The PDK used here is IHP SG13G2 with a modified .lib file: the timing, capacitance and power values were changed, while the .lef, .gds and wire RC files are unchanged. All results below are for the modified .lib, and differ from what the original PDK gives.

[src/rtl/md_pkg.sv]
// Shared definitions for the multiply/divide scheduler: op and state encodings
// and the constant LO value produced by the divide-by-zero bypass.
package md_pkg;

    typedef enum logic [1:0] {
        MD_MULT  = 2'b00,
        MD_MULTU = 2'b01,
        MD_DIV   = 2'b10,
        MD_DIVU  = 2'b11
    } md_op_e;

    typedef enum logic [1:0] {
        ST_IDLE   = 2'b00,
        ST_LAUNCH = 2'b01,
        ST_WAIT   = 2'b10,
        ST_DRAIN  = 2'b11
    } md_state_e;

    localparam logic [31:0] DIV0_LO = 32'hFFFF_FFFF;

endpackage

[src/rtl/md_watchdog.sv]
// Cycle counter that bounds how long the scheduler waits on a unit; raises a
// one-cycle expire strobe and a sticky error flag.
module md_watchdog #(
    parameter int WDOG_CYCLES = 40,
    parameter int CNT_W       = 6
) (
    input  logic clk,
    input  logic resetn,
    input  logic clear,
    input  logic run,
    output logic expire,
    output logic err
);

    localparam logic [CNT_W-1:0] LAST = CNT_W'(WDOG_CYCLES - 1);

    logic [CNT_W-1:0] cnt;

    // Expiry fires during the WDOG_CYCLES-th counted cycle, so the scheduler
    // leaves on that same edge.
    assign expire = run && (cnt == LAST);

    // NOTE: state registers use non-blocking assignments so every flop samples
    // pre-edge values regardless of block ordering.
    always_ff @(posedge clk) begin
        if (!resetn) begin
            cnt <= '0;
            err <= 1'b0;
        end else begin
            if (clear) begin
                cnt <= '0;
            end else if (run) begin
                cnt <= cnt + CNT_W'(1);
            end
            if (expire) begin
                err <= 1'b1;
            end
        end
    end

endmodule

[src/rtl/md_scheduler.sv]
// Multiply/divide issue scheduler and architectural HI/LO owner.
// Optional macro MD_DIV0_BYPASS_EN: divide-by-zero commits directly from LAUNCH.
module md_scheduler
    import md_pkg::*;
#(
    parameter int WDOG_CYCLES = 40,
    parameter int CNT_W       = 6
) (
    input  logic        clk,
    input  logic        resetn,
    input  logic        issue_valid,
    output logic        issue_ready,
    input  logic [1:0]  issue_op,
    input  logic [31:0] issue_src1,
    input  logic [31:0] issue_src2,
    input  logic        cancel,
    input  logic        mthi_en,
    input  logic        mtlo_en,
    input  logic [31:0] mt_data,
    output logic        mul_en,
    output logic        div_en,
    output logic        md_signed,
    output logic [31:0] md_x,
    output logic [31:0] md_y,
    input  logic        mul_complete,
    input  logic [63:0] mul_result,
    input  logic        div_complete,
    input  logic [31:0] quotient,
    input  logic [31:0] remainder,
    output logic [31:0] hi_out,
    output logic [31:0] lo_out,
    output logic        hilo_busy,
    output logic        md_err
);

    md_state_e   state, next_state;
    logic        is_div;
    logic        div0;
    logic        accept;
    logic        sel_complete;
    logic [31:0] res_hi, res_lo;
    logic        commit;
    logic [31:0] commit_hi, commit_lo;
    logic        wd_run, wd_expire;

    assign accept       = (state == ST_IDLE) && issue_valid;
    assign issue_ready  = (state == ST_IDLE);
    assign hilo_busy    = (state != ST_IDLE);

    // Only the unit this op was launched on may complete it.
    assign sel_complete = is_div ? div_complete : mul_complete;
    assign res_hi       = is_div ? remainder : mul_result[63:32];
    assign res_lo       = is_div ? quotient  : mul_result[31:0];

    assign wd_run = ((state == ST_WAIT) || (state == ST_DRAIN)) && !sel_complete;

    md_watchdog #(
        .WDOG_CYCLES (WDOG_CYCLES),
        .CNT_W       (CNT_W)
    ) u_watchdog (
        .clk    (clk),
        .resetn (resetn),
        .clear  (accept),
        .run    (wd_run),
        .expire (wd_expire),
        .err    (md_err)
    );

    always_ff @(posedge clk) begin
        if (!resetn) begin
            state <= ST_IDLE;
        end else begin
            state <= next_state;
        end
    end

    // NOTE: every output of this block gets a default first, so no path can
    // leave a signal unassigned and infer a latch.
    always_comb begin
        next_state = state;
        commit     = 1'b0;
        commit_hi  = res_hi;
        commit_lo  = res_lo;
        mul_en     = 1'b0;
        div_en     = 1'b0;
        case (state)
            ST_IDLE: begin
                if (issue_valid) next_state = ST_LAUNCH;
            end
            ST_LAUNCH: begin
                if (div0) begin
                    commit     = !cancel;
                    commit_hi  = md_x;
                    commit_lo  = DIV0_LO;
                    next_state = ST_IDLE;
                end else begin
                    mul_en     = !is_div;
                    div_en     = is_div;
                    next_state = cancel ? ST_DRAIN : ST_WAIT;
                end
            end
            ST_WAIT: begin
                // A cancel racing the completion discards the result; the unit
                // is already done, so there is nothing left to drain.
                if (sel_complete) begin
                    commit     = !cancel;
                    next_state = ST_IDLE;
                end else if (wd_expire) begin
                    next_state = ST_IDLE;
                end else if (cancel) begin
                    next_state = ST_DRAIN;
                end
            end
            ST_DRAIN: begin
                if (sel_complete || wd_expire) next_state = ST_IDLE;
            end
            default: next_state = ST_IDLE;
        endcase
    end

    always_ff @(posedge clk) begin
        if (!resetn) begin
            md_x      <= '0;
            md_y      <= '0;
            md_signed <= 1'b0;
            is_div    <= 1'b0;
        end else if (accept) begin
            md_x      <= issue_src1;
            md_y      <= issue_src2;
            md_signed <= ~issue_op[0];
            is_div    <= issue_op[1];
        end
    end

`ifdef MD_DIV0_BYPASS_EN
    always_ff @(posedge clk) begin
        if (!resetn) begin
            div0 <= 1'b0;
        end else if (accept) begin
            div0 <= issue_op[1] && (issue_src2 == '0);
        end
    end
`else
    assign div0 = 1'b0;
`endif

    // MT writes own their half of HI/LO over a coincident result commit.
    always_ff @(posedge clk) begin
        if (!resetn) begin
            hi_out <= '0;
            lo_out <= '0;
        end else begin
            if (mthi_en) begin
                hi_out <= mt_data;
            end else if (commit) begin
                hi_out <= commit_hi;
            end
            if (mtlo_en) begin
                lo_out <= mt_data;
            end else if (commit) begin
                lo_out <= commit_lo;
            end
        end
    end

endmodule

[config.mk]
export PLATFORM = ihp-sg13g2
export DESIGN_NAME = md_scheduler
export DESIGN_NICKNAME = d
export VERILOG_FILES = /design/src/rtl/md_pkg.sv /design/src/rtl/md_watchdog.sv /design/src/rtl/md_scheduler.sv
export SDC_FILE = /design/constraint.sdc
export NUM_CORES = 1
export LEC_CHECK = 0
export BUFFER_PORTS_ARGS = -buffer_cell sg13g2_buf_2
export CORE_ASPECT_RATIO = 0.75
export CORE_MARGIN = 22
export CORE_UTILIZATION = 53
export CTS_CLUSTER_SIZE = 5
export DETAILED_ROUTE_END_ITERATION = 8
export HOLD_SLACK_MARGIN = 0.12
export LIB_FILES = /design/modified/sg13g2_stdcell_typ_1p20V_25C.lib
export PLACE_DENSITY_LB_ADDON = 0.08
export REMOVE_ABC_BUFFERS = 1
export SLEW_MARGIN = 20
export SYNTH_ARGS = -nofsm -noshare
export SYNTH_HDL_FRONTEND = slang
export SYNTH_HIERARCHICAL = 1
export SYNTH_SLANG_ARGS = --single-unit
[constraint.sdc]
create_clock -name clk -period 5.2 [get_ports clk]
set_input_delay 1.04 -clock clk [delete_from_list [all_inputs] [get_ports clk]]
set_output_delay 1.04 -clock clk [all_outputs]
set_load 0.01 [all_outputs]
[ihp-sg13g2_excerpts/config.mk]
# From ihp-sg13g2/config.mk (excerpt)
# The design's config.mk overrides what is set with ?=.
export DONT_USE_CELLS += \
sg13g2_lgcp_1 \
sg13g2_sighold \
sg13g2_slgcp_1 \
sg13g2_dfrbp_2
export IO_PLACER_V ?= Metal2
export IO_PLACER_H ?= Metal3
export CORE_MARGIN ?= 17.5
export PLACE_DENSITY ?= 0.65
export MIN_ROUTING_LAYER    ?= Metal2
export MAX_ROUTING_LAYER    ?= Metal5
[ihp-sg13g2_excerpts/tech.lef]
# From ihp-sg13g2/lef/sg13g2_tech.lef (excerpt)
LAYER Metal2
  TYPE ROUTING ;
  DIRECTION VERTICAL ;
  PITCH 0.48 ;
  WIDTH 0.20 ;
END Metal2
LAYER Metal3
  TYPE ROUTING ;
  DIRECTION HORIZONTAL ;
  PITCH 0.42 ;
  WIDTH 0.20 ;
END Metal3
LAYER Metal4
  TYPE ROUTING ;
  DIRECTION VERTICAL ;
  PITCH 0.48 ;
  WIDTH 0.20 ;
END Metal4
LAYER Metal5
  TYPE ROUTING ;
  DIRECTION HORIZONTAL ;
  PITCH 0.42 ;
  WIDTH 0.20 ;
END Metal5
# From ihp-sg13g2/lef/sg13g2_stdcell.lef (excerpt)
SITE CoreSite
  CLASS CORE ;
  SIZE 0.48 BY 3.78 ;
END CoreSite
[ihp-sg13g2_excerpts/setRC.tcl]
# From ihp-sg13g2/setRC.tcl (excerpt)
# Resistance in kohm and capacitance in pF, per um of wire. Final timing uses extracted values instead.
set_layer_rc -layer Metal2 -resistance 2.53519E-03 -capacitance 1.69121E-04
set_layer_rc -layer Metal3 -resistance 1.54329E-03 -capacitance 1.82832E-04
set_layer_rc -layer Metal4 -resistance 6.31424E-04 -capacitance 1.66454E-04
set_layer_rc -layer Metal5 -resistance 6.84051E-04 -capacitance 8.57431E-05
set_wire_rc -signal -resistance 2.07259E-03 -capacitance 1.73072E-04
set_wire_rc -clock -resistance 2.48603E-03 -capacitance 1.44812E-04
[ihp-sg13g2_excerpts/modified/cells.lib]
/* modified .lib: these are not the original PDK's values */
/* An excerpt, not the whole library; the values are the modified ones that the flow read. Cells:
   for some kinds of gate, the type with the most instances after synthesis (run 1). It also covers
   part of the worst setup path after layout (run 1). Some of that path's arcs have their delay
   table, with only the index points near the path's slews and loads. The other tables are samples,
   cut to their first index points. Other cells, attributes and tables are omitted. */
/* /design/modified/sg13g2_stdcell_typ_1p20V_25C.lib (modified) */
library (sg13g2_stdcell_typ_1p20V_25C) {
  delay_model : table_lookup;
  capacitive_load_unit (1,pf);
  leakage_power_unit : "1pW";
  time_unit : "1ns";
  voltage_unit : "1V";
  nom_voltage : 1.2;
  power_lut_template (POWER_7x7ds1) {
    variable_1 : input_transition_time;
    variable_2 : total_output_net_capacitance;
  }
  lu_table_template (TIMING_DELAY_7x7ds1) {
    variable_1 : input_net_transition;
    variable_2 : total_output_net_capacitance;
  }
  power_lut_template (passive_POWER_7x1ds1) {
    variable_1 : input_transition_time;
  }
  cell (sg13g2_a21oi_1) {
    area : 9.072;
    cell_leakage_power : 54.949;
    pin (Y) {
      direction : "output";
      function : "!((A1*A2)+B1)";
      timing () {
        related_pin : "A1";
        timing_sense : negative_unate;
        timing_type : combinational;
        cell_rise (TIMING_DELAY_7x7ds1) {
          index_1 ("0.0186, 0.0966");
          index_2 ("0.001, 0.0234");
          values ( \
            "0.0769327, 0.293073", \
            "0.119142, 0.346306" \
          );
        }
      }
    }
    pin (A1) {
      direction : "input";
      capacitance : 0.00346601;
      rise_capacitance : 0.00343381;
      fall_capacitance : 0.00349821;
    }
    pin (A2) {
      direction : "input";
      capacitance : 0.00350691;
      rise_capacitance : 0.00356019;
      fall_capacitance : 0.00345363;
    }
    pin (B1) {
      direction : "input";
      capacitance : 0.00331003;
      rise_capacitance : 0.00339112;
      fall_capacitance : 0.00322896;
    }
  }
  cell (sg13g2_and2_1) {
    area : 9.072;
    cell_leakage_power : 88.0704;
    pin (X) {
      direction : "output";
      function : "(A*B)";
      timing () {
        related_pin : "A";
        timing_sense : positive_unate;
        timing_type : combinational;
        cell_rise (TIMING_DELAY_7x7ds1) {
          index_1 ("0.0186, 0.0966, 0.174");
          index_2 ("0.001, 0.0234");
          values ( \
            "0.0769051, 0.156695", \
            "0.114245, 0.195164", \
            "0.138749, 0.220626" \
          );
        }
      }
    }
    pin (A) {
      direction : "input";
      capacitance : 0.00289852;
      rise_capacitance : 0.00290058;
      fall_capacitance : 0.00289644;
    }
    pin (B) {
      direction : "input";
      capacitance : 0.00289118;
      rise_capacitance : 0.00295203;
      fall_capacitance : 0.00283032;
    }
  }
  cell (sg13g2_buf_1) {
    area : 7.2576;
    cell_leakage_power : 63.9839;
    pin (X) {
      direction : "output";
      function : "A";
      timing () {
        related_pin : "A";
        timing_sense : positive_unate;
        timing_type : combinational;
        cell_rise (TIMING_DELAY_7x7ds1) {
          index_1 ("0.0186, 0.0966, 0.174, 0.3294");
          index_2 ("0.0234, 0.039, 0.0648");
          values ( \
            "0.138378, 0.190669, 0.276983", \
            "0.179074, 0.23145, 0.317628", \
            "0.204935, 0.257212, 0.343535", \
            "0.243245, 0.295423, 0.381356" \
          );
        }
        cell_fall (TIMING_DELAY_7x7ds1) {
          index_1 ("0.0186, 0.0966, 0.174");
          index_2 ("0.039, 0.0648");
          values ( \
            "0.171329, 0.240202", \
            "0.212502, 0.28143", \
            "0.238226, 0.307338" \
          );
        }
      }
    }
    pin (A) {
      direction : "input";
      capacitance : 0.00285187;
      rise_capacitance : 0.00288884;
      fall_capacitance : 0.0028149;
    }
  }
  cell (sg13g2_dfrbpq_1) {
    area : 48.9888;
    cell_leakage_power : 280.784;
    pin (Q) {
      direction : "output";
      function : "IQ";
      timing () {
        related_pin : "CLK";
        timing_sense : non_unate;
        timing_type : rising_edge;
        cell_rise (TIMING_DELAY_7x7ds1) {
          index_1 ("0.0186, 0.0966, 0.174");
          index_2 ("0.001, 0.0234");
          values ( \
            "0.268857, 0.381076", \
            "0.333479, 0.446687", \
            "0.377629, 0.49063" \
          );
        }
      }
    }
    pin (CLK) {
      direction : "input";
      capacitance : 0.00326822;
      rise_capacitance : 0.00350383;
      fall_capacitance : 0.00299334;
      internal_power () {
        rise_power (passive_POWER_7x1ds1) {
          index_1 ("0.0186, 0.0966");
          values ( \
            "0.0128143, 0.0123662" \
          );
        }
      }
    }
    pin (D) {
      direction : "input";
      capacitance : 0.00167515;
      rise_capacitance : 0.00166325;
      fall_capacitance : 0.00168707;
    }
    pin (RESET_B) {
      direction : "input";
      capacitance : 0.00600226;
      rise_capacitance : 0.00601398;
      fall_capacitance : 0.00599249;
    }
    ff (IQ,IQN) {
      clear : "RESET_B'";
      clocked_on : "CLK";
      next_state : "D";
    }
  }
  cell (sg13g2_inv_1) {
    area : 5.4432;
    cell_leakage_power : 22.6812;
    pin (Y) {
      direction : "output";
      function : "!(A)";
      timing () {
        related_pin : "A";
        timing_sense : negative_unate;
        timing_type : combinational;
        cell_rise (TIMING_DELAY_7x7ds1) {
          index_1 ("0.174, 0.3294");
          index_2 ("0.0234, 0.039, 0.0648");
          values ( \
            "0.230273, 0.302069, 0.408913", \
            "0.304714, 0.395272, 0.51952" \
          );
        }
      }
    }
    pin (A) {
      direction : "input";
      capacitance : 0.00286745;
      rise_capacitance : 0.0029192;
      fall_capacitance : 0.00281571;
    }
  }
  cell (sg13g2_mux2_1) {
    area : 18.144;
    cell_leakage_power : 145.34;
    pin (X) {
      direction : "output";
      function : "(!S*A0)+(S*A1)";
      timing () {
        related_pin : "A0";
        timing_sense : positive_unate;
        timing_type : combinational;
        cell_rise (TIMING_DELAY_7x7ds1) {
          index_1 ("0.0186, 0.0966");
          index_2 ("0.001, 0.0234");
          values ( \
            "0.13764, 0.260673", \
            "0.199511, 0.323124" \
          );
        }
      }
      internal_power () {
        related_pin : "S";
        rise_power (POWER_7x7ds1) {
          index_1 ("0.0186, 0.0966, 0.174");
          index_2 ("0.001, 0.0234");
          values ( \
            "0.00762449, 0.00794419", \
            "0.00754776, 0.00785125", \
            "0.00752155, 0.00776557" \
          );
        }
      }
    }
    pin (A0) {
      direction : "input";
      capacitance : 0.0030308;
      rise_capacitance : 0.00307708;
      fall_capacitance : 0.00298451;
    }
    pin (A1) {
      direction : "input";
      capacitance : 0.00314422;
      rise_capacitance : 0.00319032;
      fall_capacitance : 0.00309813;
    }
    pin (S) {
      direction : "input";
      capacitance : 0.00550484;
      rise_capacitance : 0.00555528;
      fall_capacitance : 0.00545439;
    }
  }
  cell (sg13g2_nand3_1) {
    area : 9.072;
    cell_leakage_power : 36.6176;
    pin (Y) {
      direction : "output";
      function : "!(A*B*C)";
      timing () {
        related_pin : "B";
        timing_sense : negative_unate;
        timing_type : combinational;
        cell_rise (TIMING_DELAY_7x7ds1) {
          index_1 ("0.0966, 0.174");
          index_2 ("0.001, 0.0234, 0.039");
          values ( \
            "0.0564765, 0.135059, 0.179111", \
            "0.071409, 0.169691, 0.218359" \
          );
        }
      }
      internal_power () {
        related_pin : "C";
        rise_power (POWER_7x7ds1) {
          index_1 ("0.0186, 0.0966");
          index_2 ("0.001, 0.0234");
          values ( \
            "0.00239822, 0.00241038", \
            "0.00218173, 0.00230158" \
          );
        }
      }
    }
    pin (A) {
      direction : "input";
      capacitance : 0.00406048;
      rise_capacitance : 0.00411119;
      fall_capacitance : 0.00400976;
    }
    pin (B) {
      direction : "input";
      capacitance : 0.00424338;
      rise_capacitance : 0.00439202;
      fall_capacitance : 0.00409474;
    }
    pin (C) {
      direction : "input";
      capacitance : 0.00420063;
      rise_capacitance : 0.00437135;
      fall_capacitance : 0.00402991;
    }
  }
  cell (sg13g2_nand4_1) {
    area : 10.8864;
    pin (Y) {
      direction : "output";
      function : "!(A*B*C*D)";
      timing () {
        related_pin : "B";
        timing_sense : negative_unate;
        timing_type : combinational;
        cell_fall (TIMING_DELAY_7x7ds1) {
          index_1 ("0.174, 0.3294");
          index_2 ("0.001, 0.0234, 0.039");
          values ( \
            "0.114381, 0.308479, 0.431079", \
            "0.140746, 0.36316, 0.490877" \
          );
        }
      }
    }
    pin (A) {
      direction : "input";
      capacitance : 0.00404815;
      rise_capacitance : 0.00409248;
      fall_capacitance : 0.00400381;
    }
    pin (B) {
      direction : "input";
      capacitance : 0.00424458;
      rise_capacitance : 0.00438084;
      fall_capacitance : 0.0041083;
    }
    pin (C) {
      direction : "input";
      capacitance : 0.00427099;
      rise_capacitance : 0.00442517;
      fall_capacitance : 0.00411681;
    }
    pin (D) {
      direction : "input";
      capacitance : 0.00422907;
      rise_capacitance : 0.00440099;
      fall_capacitance : 0.00405716;
    }
  }
  cell (sg13g2_nor2_1) {
    area : 7.2576;
    cell_leakage_power : 49.7541;
    pin (Y) {
      direction : "output";
      function : "!(A+B)";
      timing () {
        related_pin : "A";
        timing_sense : negative_unate;
        timing_type : combinational;
        cell_rise (TIMING_DELAY_7x7ds1) {
          index_1 ("0.0186, 0.0966, 0.174");
          index_2 ("0.001, 0.0234");
          values ( \
            "0.0625024, 0.257646", \
            "0.0977598, 0.30402", \
            "0.116917, 0.344482" \
          );
        }
      }
    }
    pin (A) {
      direction : "input";
      capacitance : 0.00374004;
      rise_capacitance : 0.00370498;
      fall_capacitance : 0.00377509;
    }
    pin (B) {
      direction : "input";
      capacitance : 0.00359044;
      rise_capacitance : 0.00368111;
      fall_capacitance : 0.00349977;
    }
  }
  cell (sg13g2_o21ai_1) {
    area : 9.072;
    cell_leakage_power : 77.2504;
    pin (Y) {
      direction : "output";
      function : "!((A1+A2)*B1)";
      timing () {
        related_pin : "A1";
        timing_sense : negative_unate;
        timing_type : combinational;
        cell_rise (TIMING_DELAY_7x7ds1) {
          index_1 ("0.0186, 0.0966, 0.174");
          index_2 ("0.001, 0.0234");
          values ( \
            "0.082215, 0.275061", \
            "0.117278, 0.314919", \
            "0.140077, 0.349031" \
          );
        }
      }
    }
    pin (A1) {
      direction : "input";
      capacitance : 0.0032704;
      rise_capacitance : 0.00336025;
      fall_capacitance : 0.00318055;
    }
    pin (A2) {
      direction : "input";
      capacitance : 0.00324038;
      rise_capacitance : 0.00342171;
      fall_capacitance : 0.00305905;
    }
    pin (B1) {
      direction : "input";
      capacitance : 0.00311334;
      rise_capacitance : 0.00320063;
      fall_capacitance : 0.00302605;
    }
  }
  cell (sg13g2_or4_1) {
    area : 14.5152;
    cell_leakage_power : 45.9203;
    pin (X) {
      direction : "output";
      function : "(A+B+C+D)";
      timing () {
        related_pin : "A";
        timing_sense : positive_unate;
        timing_type : combinational;
        cell_rise (TIMING_DELAY_7x7ds1) {
          index_1 ("0.0186, 0.0966");
          index_2 ("0.001, 0.0234");
          values ( \
            "0.0749805, 0.152282", \
            "0.122799, 0.199931" \
          );
        }
      }
    }
    pin (A) {
      direction : "input";
      capacitance : 0.00235494;
      rise_capacitance : 0.00236693;
      fall_capacitance : 0.00234296;
    }
    pin (B) {
      direction : "input";
      capacitance : 0.00227241;
      rise_capacitance : 0.00230435;
      fall_capacitance : 0.00224047;
    }
    pin (C) {
      direction : "input";
      capacitance : 0.00224259;
      rise_capacitance : 0.00228899;
      fall_capacitance : 0.00219621;
    }
    pin (D) {
      direction : "input";
      capacitance : 0.00216788;
      rise_capacitance : 0.00226278;
      fall_capacitance : 0.00207299;
    }
  }
  cell (sg13g2_tiehi) {
    area : 7.2576;
    cell_leakage_power : 37.1623;
    pin (L_HI) {
      direction : "output";
      function : "1";
    }
  }
  cell (sg13g2_xnor2_1) {
    area : 14.5152;
    cell_leakage_power : 87.6452;
    pin (Y) {
      direction : "output";
      function : "!(A^B)";
      timing () {
        related_pin : "A";
        timing_sense : non_unate;
        timing_type : combinational;
        cell_rise (TIMING_DELAY_7x7ds1) {
          index_1 ("0.0186, 0.0966, 0.174");
          index_2 ("0.001, 0.0234");
          values ( \
            "0.0576599, 0.1976", \
            "0.0868541, 0.231698", \
            "0.10499, 0.261149" \
          );
        }
      }
    }
    pin (A) {
      direction : "input";
      capacitance : 0.00708346;
      rise_capacitance : 0.00712527;
      fall_capacitance : 0.00704164;
    }
    pin (B) {
      direction : "input";
      capacitance : 0.00641127;
      rise_capacitance : 0.00643811;
      fall_capacitance : 0.00638443;
    }
  }
}
Results with the modified .lib:
* The excerpt's cells in the synthesized netlist (run 1) *
cells by type
  cell type                      number  area of all instances (µm²)
  nand3_1                        195     1,769.0
  dfrbpq_1                       139     6,809.4
  mux2_1                         128     2,322.4
  nand4_1                        66      718.5
  and2_1                         64      580.6
  buf_1                          41      297.6
  inv_1                          10      54.4
  nor2_1                         7       50.8
  o21ai_1                        5       45.4
  a21oi_1                        4       36.3
  or4_1                          2       29.0
  xnor2_1                        2       29.0
  tiehi                          2       14.5
  types not in the excerpt (16)  53      936.2
  all cells                      718     13,693.3

* Slew, load and delay along the final worst setup path (run 1) *
Extracted parasitics: loads include the wires, and delays are computed at the effective capacitance, not at the whole load.

launch
  path type = input to register
  input arrival = 1.0400 ns

arc by arc
  cell type  timing arc  edge in and out  wire delay to the input (ns)  input slew (ns)  fanout  output load (pF)  cell delay (ns)
  buf_2      A -> X      fall -> fall     0.0001                        0.0002           7       0.0471            0.1363
  buf_1      A -> X      fall -> fall     0.0013                        0.0971           8       0.0515            0.2451
  inv_1      A -> Y      fall -> rise     0.0012                        0.1965           7       0.0440            0.3368
  buf_1      A -> X      rise -> rise     0.0003                        0.2894           8       0.0479            0.3146
  buf_1      A -> X      rise -> rise     0.0014                        0.2407           5       0.0267            0.2323
  buf_1      A -> X      rise -> rise     0.0003                        0.1392           8       0.0566            0.3041
  nand4_1    B -> Y      rise -> fall     0.0007                        0.2820           1       0.0097            0.2157
  nand3_1    B -> Y      fall -> rise     0.0001                        0.1630           1       0.0021            0.0738

at the end point
  arrival time = 2.9042 ns
  required time = 5.4876 ns
  path slack = 2.5835 ns

Results with the modified .lib:
==> results.py, run 1 <==
metrics = {
    "timing": {
        "min_period_ns": 2.62,
        "worst_pin_slew_ns": 0.311,
        "setup_viol_count_final": 0,
        "drv_fanout": 1,
        "maxSlewHeadroom": 0.876,
        "final-hold-violation-count": 0,
        "max_freq_ghz": 0.382,
        "rsz0062_at_grt": "false",
        "drv_slew": 0,
        "finClkSkew_ns": 0.0114,
        "finalCritPeriodShare": 0.503,
        "fin_setup_tns_ns": 0,
    },
    "synth": {
        "synth_top_area_frac": 0.497,
        "yosys_warnings": 4,
        "syn_inst": 718,
        "yosysTopAreaCell": "dfrbpq_1",
        "synth.area.top_cells": "dfrbpq_1, mux2_1, nand3_1",
        "synth_seq_area_share": 0.497,
        "ys_ff_latch": 139,
        "syn_avg_cell_area_um2": 19.1,
        "ys_types": 29,
        "synth_area_um2": 13700,
    },
    "clocking": {
        "htreeDepth": 5,
        "cts.path.max_buffers": 3,
        "cts_root_buf": "buf_8",
        "clk_pin_slew_ns": 0.03,
        "cts.repair.resized": 0,
        "cts.sinks": 139,
        "cts_made_buffers": 49,
        "cts_setup_buffers": 0,
        "cts-hold-fix-buffers": 0,
        "cts_tree": "done",
        "worstSkewPairLatency_ns": 0.50,
    },
    "run_status": {
        "violations": "fanout limit",
        "status": "finished, violations left",
    },
    "global_routing": {
        "track_usage": 0.119,
        "gr-total-overflow": 0,
        "grt_max_degree": 17,
        "grt_pass1_wl_um": 55400,
        "grt_pass1_vias": 7520,
        "antenna_found_initial": 0,
    },
    "critical_path": {
        "cp_max_fo": 8,
        "cp-end-kind": "flip-flop",
        "cp.required_ns": 5.49,
        "critPathLaunchType": "primary input",
        "rr_startpoint": "state[0]",
        "crit_arrival_ns": 2.90,
        "critPathLaunch": "mthi_en",
        "setup.worst_path.class": "in2reg",
    },
    "detailed_routing": {
        "drc_errors": 0,
        "drt-total-wl_um": 38600,
        "drtIter0Drc": 405,
        "vias": 7105,
        "ant_nets": 0,
        "first_pass_iters": 5,
        "avgViaCountPerCell": 5.44,
        "routedWlPerCell_um": 29.6,
    },
    "floorplan": {
        "io_pins": 368,
        "coreArea_um2": 25200,
        "taps": 0,
        "die_h_um": 183,
        "die_x_um": 230,
        "dieArea_um2": 42100,
        "initial_core_util": 0.543,
        "rows": 36,
    },
    "final_layout": {
        "syn_to_final_growth_pct": 41.2,
        "layout_common_cells": "buf_2, nand3_1, dfrbpq_1, tiehi, mux2_1",
        "fin_nets": 1532,
        "fill_cells": 1125,
        "drive_gt1_frac": 0.334,
        "num_antenna_cells": 0,
        "mostFrequentLayoutCell": "buf_2",
    },
    "pwr": {
        "ir_drop_mv": 4.44,
        "p_leak_nw": 301,
        "finalPower_mw": 3.69,
        "power_density_nw_per_um2": 191,
    },
    "place": {
        "numPortBuffers": 367,
        "hpwl_um": 31800,
        "gp_congestion": 0.615,
    },
    "hold_path": {
        "holdCritPathClass": "reg2reg",
        "holdCritStartpoint": "hi_out[29]",
    },
    "flow_run": {
        "drv_cap": 0,
    },
}
-- registers in the layout, summed over array words and instances, names as in the netlist --
register	flops
hi_out	32
is_div	1
lo_out	32
md_signed	1
md_x	32
md_y	32
state	2
u_watchdog/cnt	6
u_watchdog/err	1
-- synth_stat cells --
| cell | n |
|---|---|
| xnor2_1 | 2 |
| and2_1 | 64 |
| buf_4 | 1 |
| nand2_1 | 4 |
| and2_2 | 1 |
| tiehi | 2 |
| and3_1 | 2 |
| inv_2 | 1 |
| o21ai_1 | 5 |
| mux2_2 | 1 |
| inv_1 | 10 |
| nand4_1 | 66 |
| nand3b_1 | 1 |
| buf_2 | 7 |
| nor2_2 | 4 |
| mux2_1 | 128 |
| buf_1 | 41 |
| buf_8 | 20 |
| nand3_1 | 195 |
| or4_1 | 2 |
| a221oi_1 | 1 |
| a21oi_1 | 4 |
| buf_16 | 3 |
| nand2b_1 | 3 |
| a21oi_2 | 1 |
| nor2_1 | 7 |
| and4_2 | 1 |
| xor2_1 | 2 |
| dfrbpq_1 | 139 |
-- cells by family after synthesis --
kind of cell / after synthesis / synth area share
compound gates: 11 / 0.00808
simple gates: 350 / 0.242
xor+xnor: 4 / 0.00424
flops: 139 / 0.497
mux: 129 / 0.171
buf+inv: 83 / 0.0763
other cells: 2 / 0.00106
-- report_power, final --
part | switching [mW] | internal, mW
sequential | 0.0298 | 1.78
combinational | 0.194 | 0.198
clock | 0.457 | 1.03
-- cell type report --
type	instances	area [um^2]	share of cell area
sequential	139	6810	0.352
multi-input combinational	494	5820	0.301
timing repair buffer	464	4030	0.209
clock buffer	60	1600	0.0829
tie	139	1010	0.0522
inverter	11	61.7	0.00319
-- per-layer routing --
| layer | wire length, um | vias up | global-route usage |
|---|---|---|---|
| Metal4 | 872 | 0 | 0 |
| Metal5 | 0 | - | 0 |
| Metal2 | 21100 | 3215 | 0.304 |
| Metal1 | - | 3749 | - |
| Metal3 | 16700 | 141 | 0.185 |
-- per-stage QoR --
step                setup slack (ns)   util  area [um^2]  instances  hold WS [ns]
floorplan                     0.0762      -        13700        783         0.490
global placement                2.18  0.704        17700       1247         0.485
detailed placement              2.14  0.704        17700       1247         0.488
CTS                             2.61  0.767        19300       1307         0.505
global route                    2.40  0.767        19300       1307         0.527
finish                          2.58  0.767        19300       1307         0.506
-- critical path, cell delays in order --
cell and delay, ns:
buf_2 0.14, buf_1 0.25, inv_1 0.34, buf_1 0.31, buf_1 0.23, buf_1 0.30
nand4_1 0.22, nand3_1 0.07
-- worst paths after layout --
kind / endpoint / slack (ns) / cells after the start
setup reg to reg: md_x[17] / 2.68 / 7
hold / removal: hi_out[29] / 0.51 / 2
hold reg to reg: hi_out[29] / 0.51 / 2
setup / recovery: hi_out[4] / 2.58 / 8
Note: power is estimated with default switching activity, not from simulation.
==> inputs of run 2 (changes only) <==
--- a/config.mk
+++ b/config.mk
@@ -8,7 +8,7 @@
 export BUFFER_PORTS_ARGS = -buffer_cell sg13g2_buf_2
 export CORE_ASPECT_RATIO = 0.75
 export CORE_MARGIN = 22
-export CORE_UTILIZATION = 53
+export CORE_UTILIZATION = 45
 export CTS_CLUSTER_SIZE = 5
 export DETAILED_ROUTE_END_ITERATION = 8
 export HOLD_SLACK_MARGIN = 0.12
==> constraint.sdc (replaced) <==
create_clock -name clk -period 2.1 [get_ports clk]
set_input_delay 0.42 -clock clk [delete_from_list [all_inputs] [get_ports clk]]
set_output_delay 0.42 -clock clk [all_outputs]
set_load 0.01 [all_outputs]
Results with the modified .lib:
==> run 2 against run 1 <==
The run still ends with fanout limit unresolved. Setup slack got worse by 2.5 ns. Global-route usage down 0.93 points. Combinational power rose to 2.7 times the previous value. Final cell count increased by 2.1%. Critical endpoint is now div_en. Final area rose by 2.4%. Largest power group unchanged. Die area increased by 14%. Critical path depth fell by 3. Highest routed layer is now Metal5. Clock-buffer cell count unchanged.
==> results.py, run 2 (synthesis gave the netlist of run 1 again) <==
metrics = {
    "run_status": {
        "status": "finished, violations left",
        "violations": "fanout limit",
    },
    "flow_run": {
        "drv_cap": 0,
    },
    "critical_path": {
        "setup.worst_path.class": "reg2out",
        "crit_arrival_ns": 1.56,
        "rr_startpoint": "is_div",
        "critPathLaunchType": "flip-flop",
        "slowest_delay_ns": 0.34,
        "cp.required_ns": 1.68,
        "path_common_cell": "buf_2",
        "cp-end-kind": "output port",
        "r2r_setup_slack_ns": 0.15,
        "critPathSlowestCell": "dfrbpq_2",
        "ff2ff_path_depth": 8,
        "cp_max_fo": 8,
        "path_cells": "buf_2, buf_2, buf_8, and3_1, buf_2",
        "rr_endpoint": "state[0]",
    },
    "timing": {
        "min_period_ns": 1.98,
        "worst_pin_slew_ns": 0.338,
        "finalCritPeriodShare": 0.942,
        "final-hold-violation-count": 0,
        "setup_viol_count_final": 0,
        "maxSlewHeadroom": 0.865,
        "finClkSkew_ns": 0.0108,
        "drv_slew": 0,
        "max_freq_ghz": 0.506,
        "rsz0062_at_grt": "false",
        "drv_fanout": 1,
    },
    "floorplan": {
        "die_h_um": 195,
        "die_x_um": 245,
        "coreArea_um2": 29600,
        "dieArea_um2": 47900,
        "initial_core_util": 0.462,
        "io_pins": 368,
        "taps": 0,
        "rows": 39,
    },
    "final_layout": {
        "mostFrequentLayoutCell": "buf_2",
        "fin_area_um2": 19800,
        "layout_common_cells": "buf_2, nand3_1, tiehi",
        "drive_gt1_frac": 0.354,
        "fin_nets": 1559,
        "fill_cells": 1460,
        "utilization": 0.668,
        "syn_to_final_growth_pct": 44.6,
        "num_antenna_cells": 0,
    },
    "clocking": {
        "cts_tree": "done",
        "cts.sinks": 139,
        "cts.path.max_buffers": 3,
        "cts_made_buffers": 49,
        "cts_root_buf": "buf_8",
        "worstSkewPairLatency_ns": 0.50,
        "htreeDepth": 5,
        "clk_pin_slew_ns": 0.03,
    },
    "global_routing": {
        "grt_pass1_wl_um": 59100,
        "track_usage": 0.110,
        "antenna_found_initial": 0,
        "grt_max_degree": 17,
        "gr-total-overflow": 0,
        "grt_pass1_vias": 7596,
    },
    "hold_path": {
        "hold_depth": 3,
        "holdPathEnd": "hi_out[25]",
        "holdCritPathClass": "in2reg",
        "holdCritStartpoint": "mt_data[25]",
    },
    "detailed_routing": {
        "ant_nets": 0,
        "avgViaCountPerCell": 5.41,
        "drc_errors": 0,
        "wl_metal2_um": 22700,
        "drtIter0Drc": 413,
        "drt-total-wl_um": 40800,
        "wl_metal3_um": 17000,
        "routedWlPerCell_um": 30.6,
        "vias": 7214,
        "wl_metal4_um": 997,
        "first_pass_iters": 5,
    },
    "pwr": {
        "power_density_nw_per_um2": 464,
        "ir_drop_mv": 11.0,
        "p_leak_nw": 467,
    },
    "place": {
        "numPortBuffers": 367,
        "placed_area_um2": 18200,
        "gp_congestion": 0.624,
        "hpwl_um": 33900,
    },
}
-- run 2: cell count changes in the layout (fill, tap and decap cells not counted) --
cell,before,now
buf_1,97,89
buf_4,0,2
dfrbpq_2,0,1
buf_2,378,398
dfrbpq_1,139,138
buf_8,33,46
-- run 2: layout make-up --
type	count	area, um^2	share of cell area
Multi-Input combinational cell	494	5820	0.294
Tie cell	139	1010	0.0509
Inverter	11	61.7	0.00312
Sequential cell	139	6810	0.344
Clock buffer	60	1600	0.0810
Timing Repair Buffer	491	4490	0.227
-- run 2: timing repair --
item	CTS	global route
hold buffers	0	0
endpoints found under the setup margin	2	9
endpoints found under the hold margin	0	0
setup buffers	2	0
gates resized for setup	4	2
-- run 2: worst max path at each step --
stage,from,cells after the start,slack [ns],endpoint
after floorplan,is_div,4,-3.02,hi_out[0]
final,is_div,5,0.12,div_en
after global placement,is_div,8,0.09,state[0]
after CTS,is_div,5,0.04,div_en
after detailed placement,is_div,8,0.07,state[0]
after global routing,is_div,8,0.01,state[0]
-- run 2: critical path: cells and delay by family, from the launching register on --
family	cells	cell delay (ns)
flip-flops	1	0.34
buffers and inverters	4	0.59
AND/OR/NAND/NOR	1	0.13
-- run 2: metal layers --
layer	global-route usage	vias to the layer above	part of all wire
Metal1	-	3795	-
Metal2	0.286	3231	0.56
Metal3	0.166	186	0.42
Metal4	0	2	0.024
Metal5	0	-	0.000074
-- run 2: power by group --
part | internal (mW) | switching, mW
clock | 2.54 | 1.13
combinational | 0.530 | 0.505
sequential | 4.41 | 0.0689
total | 7.48 | 1.70
-- run 2: stage by stage --
| stage | hold slack [ns] | setup TNS, ns | power [mW] | setup slack [ns] | std cells |
|---|---|---|---|---|---|
| floorplan | 0.490 | -215.23 | 5.03 | -3.02 | 783 |
| global placement | 0.483 | 0 | 5.54 | 0.0942 | 1272 |
| detailed placement | 0.490 | 0 | 5.55 | 0.0669 | 1272 |
| global route | 0.133 | 0 | 9.45 | 0.0134 | 1334 |
| CTS | 0.143 | 0 | 9.21 | 0.0399 | 1334 |
| finish | 0.173 | 0 | 9.18 | 0.122 | 1334 |
==> inputs of run 3 (changes only) <==
--- a/config.mk
+++ b/config.mk
@@ -15,6 +15,7 @@
 export LIB_FILES = /design/modified/sg13g2_stdcell_typ_1p20V_25C.lib
 export PLACE_DENSITY_LB_ADDON = 0.08
 export REMOVE_ABC_BUFFERS = 1
+export SETUP_SLACK_MARGIN = 0.15
 export SLEW_MARGIN = 20
 export SYNTH_ARGS = -nofsm -noshare
 export SYNTH_HDL_FRONTEND = slang
Results with the modified .lib:
==> run 3 against run 2 <==
The run still ends with fanout limit unresolved. Sequential share of layout area decreased by 0.10 points. Sequential power about the same. Core utilization is 0.20 points higher. Fmax up 2.7%. Worst hold slack about the same. Critical endpoint is now state[0]. Largest cell class unchanged. Highest routed layer unchanged.
==> results.py, run 3 (synthesis gave the netlist of run 1 again) <==
metrics = {
    "run_status": {
        "status": "finished, violations left",
        "violations": "fanout limit",
    },
    "timing": {
        "min_period_ns": 1.93,
        "finalCritPeriodShare": 0.917,
        "finClkSkew_ns": 0.0107,
        "maxSlewHeadroom": 0.865,
        "drv_fanout": 1,
        "drv_slew": 0,
        "worst_pin_slew_ns": 0.338,
        "hold-worst-slack_ns": 0.173,
        "final-hold-violation-count": 0,
        "max_freq_ghz": 0.519,
        "setup_viol_count_final": 0,
        "rsz0062_at_grt": "true",
    },
    "critical_path": {
        "critPathLaunchType": "flip-flop",
        "setup.worst_path.class": "reg2reg",
        "critPathSlowestCell": "mux2_2",
        "slowest_delay_ns": 0.39,
        "cp_max_fo": 3,
        "critPathLaunch": "is_div",
        "rr_endpoint": "state[0]",
        "ff2ff_path_depth": 8,
        "cp.required_ns": 2.33,
        "path_common_cell": "or4_1",
        "cp_top_family": "simple AND/OR/NAND/NOR gates",
        "r2r_setup_slack_ns": 0.17,
        "cp-end-kind": "flip-flop",
        "crit_buf_inv": 1,
        "path_cells": "mux2_2, nor2_2, nand4_1, or4_1, inv_1, or4_1, o21ai_1, a221oi_1",
        "crit_arrival_ns": 2.16,
        "rr_startpoint": "is_div",
    },
    "floorplan": {
        "dieArea_um2": 47900,
        "die_h_um": 195,
        "coreArea_um2": 29600,
        "rows": 39,
        "taps": 0,
        "initial_core_util": 0.462,
        "io_pins": 368,
        "die_x_um": 245,
    },
    "hold_path": {
        "holdCritStartpoint": "mt_data[25]",
        "holdPathEnd": "hi_out[25]",
        "holdCritPathClass": "in2reg",
        "hold_depth": 3,
    },
    "pwr": {
        "ir_drop_mv": 11.2,
        "power_density_nw_per_um2": 463,
        "p_leak_nw": 466,
    },
    "detailed_routing": {
        "wl_metal3_um": 16900,
        "wl_metal2_um": 22800,
        "drt-total-wl_um": 40700,
        "ant_nets": 0,
        "first_pass_iters": 5,
        "drtIter0Drc": 425,
        "drc_errors": 0,
        "routedWlPerCell_um": 30.5,
        "wl_metal4_um": 1020,
        "avgViaCountPerCell": 5.42,
        "vias": 7248,
    },
    "clocking": {
        "cts_tree": "done",
        "clk_pin_slew_ns": 0.03,
        "cts.path.max_buffers": 3,
        "cts.sinks": 139,
        "cts_root_buf": "buf_8",
        "worstSkewPairLatency_ns": 0.50,
        "htreeDepth": 5,
        "cts_made_buffers": 49,
    },
    "place": {
        "gp_congestion": 0.624,
        "numPortBuffers": 367,
        "placed_cells": 1272,
        "hpwl_um": 33900,
    },
    "global_routing": {
        "gr-total-overflow": 0,
        "grt_pass1_vias": 7600,
        "track_usage": 0.110,
        "grt_pass1_wl_um": 59100,
        "grt_max_degree": 17,
        "antenna_found_initial": 0,
    },
    "final_layout": {
        "syn_to_final_growth_pct": 45.1,
        "mostFrequentLayoutCell": "buf_2",
        "layout_common_cells": "buf_2, nand3_1, tiehi",
        "fin_cells": 1337,
        "multi_input_comb_area_um2": 5820,
        "fin_nets": 1562,
        "seq_area_um2": 6810,
        "num_antenna_cells": 0,
        "drive_gt1_frac": 0.357,
        "fill_cells": 1454,
    },
    "flow_run": {
        "drv_cap": 0,
    },
}
run 3: changes by cell type in the layout (fill, tap and decap cells not counted):
cell / delta
buf_2: +3
buf_1: -2
buf_8: +2
run 3: worst max-delay path by stage:
stage           endpoint  slack (ns)  cells past startpoint
6_report        state[0]        0.17                      8
5_1_grt         state[0]        0.03                      8
4_1_cts           div_en        0.13                      5
3_5_place_dp    state[0]        0.07                      8
3_3_place_gp    state[0]        0.09                      8
2_1_floorplan  hi_out[0]       -3.02                      4
run 3: per-stage QoR:
stage	utilization	setup TNS (ns)	cell area [um^2]	power, mW	setup slack [ns]
finish	0.670	0	19900	9.20	0.174
global route	0.670	0	19900	9.46	0.0288
detailed placement	0.613	0	18200	5.55	0.0669
CTS	0.668	0	19800	9.21	0.132
global placement	0.613	0	18200	5.54	0.0942
floorplan	-	-215.23	13700	5.03	-3.02
run 3: metal layers:
metal	global-route usage	part of all wire	vias up
Metal1	-	-	3804
Metal2	0.286	0.56	3260
Metal3	0.166	0.42	182
Metal4	0	0.025	2
Metal5	0	0.000074	-
run 3: cell type report:
cell class / count / area share
clock buffers: 60 / 0.0808
repair buffers: 494 / 0.229
multi-input cells: 494 / 0.293
inverters: 11 / 0.00311
tie cells: 139 / 0.0508
flip-flops and latches: 139 / 0.343
run 3: timing repair:
item                       in CTS  in global routing
resized for setup               8                  4
setup buffers                   3                  2
pin swaps                       0                  1
setup endpoints to repair      18                 16
hold buffers                    0                  0
run 3: worst reg2reg max path: stages (launching register included):
cell,delay [ns]
dfrbpq_2,0.34
mux2_2,0.39
nor2_2,0.12
nand4_1,0.12
or4_1,0.23
inv_1,0.08
or4_1,0.12
o21ai_1,0.06
a221oi_1,0.19
run 3: power breakdown:
part	switching (mW)	total (mW)	internal [mW]
combinational	0.507	1.05	0.539
clock	1.13	3.67	2.54
sequential	0.0690	4.48	4.41
total	1.70	9.20	7.49
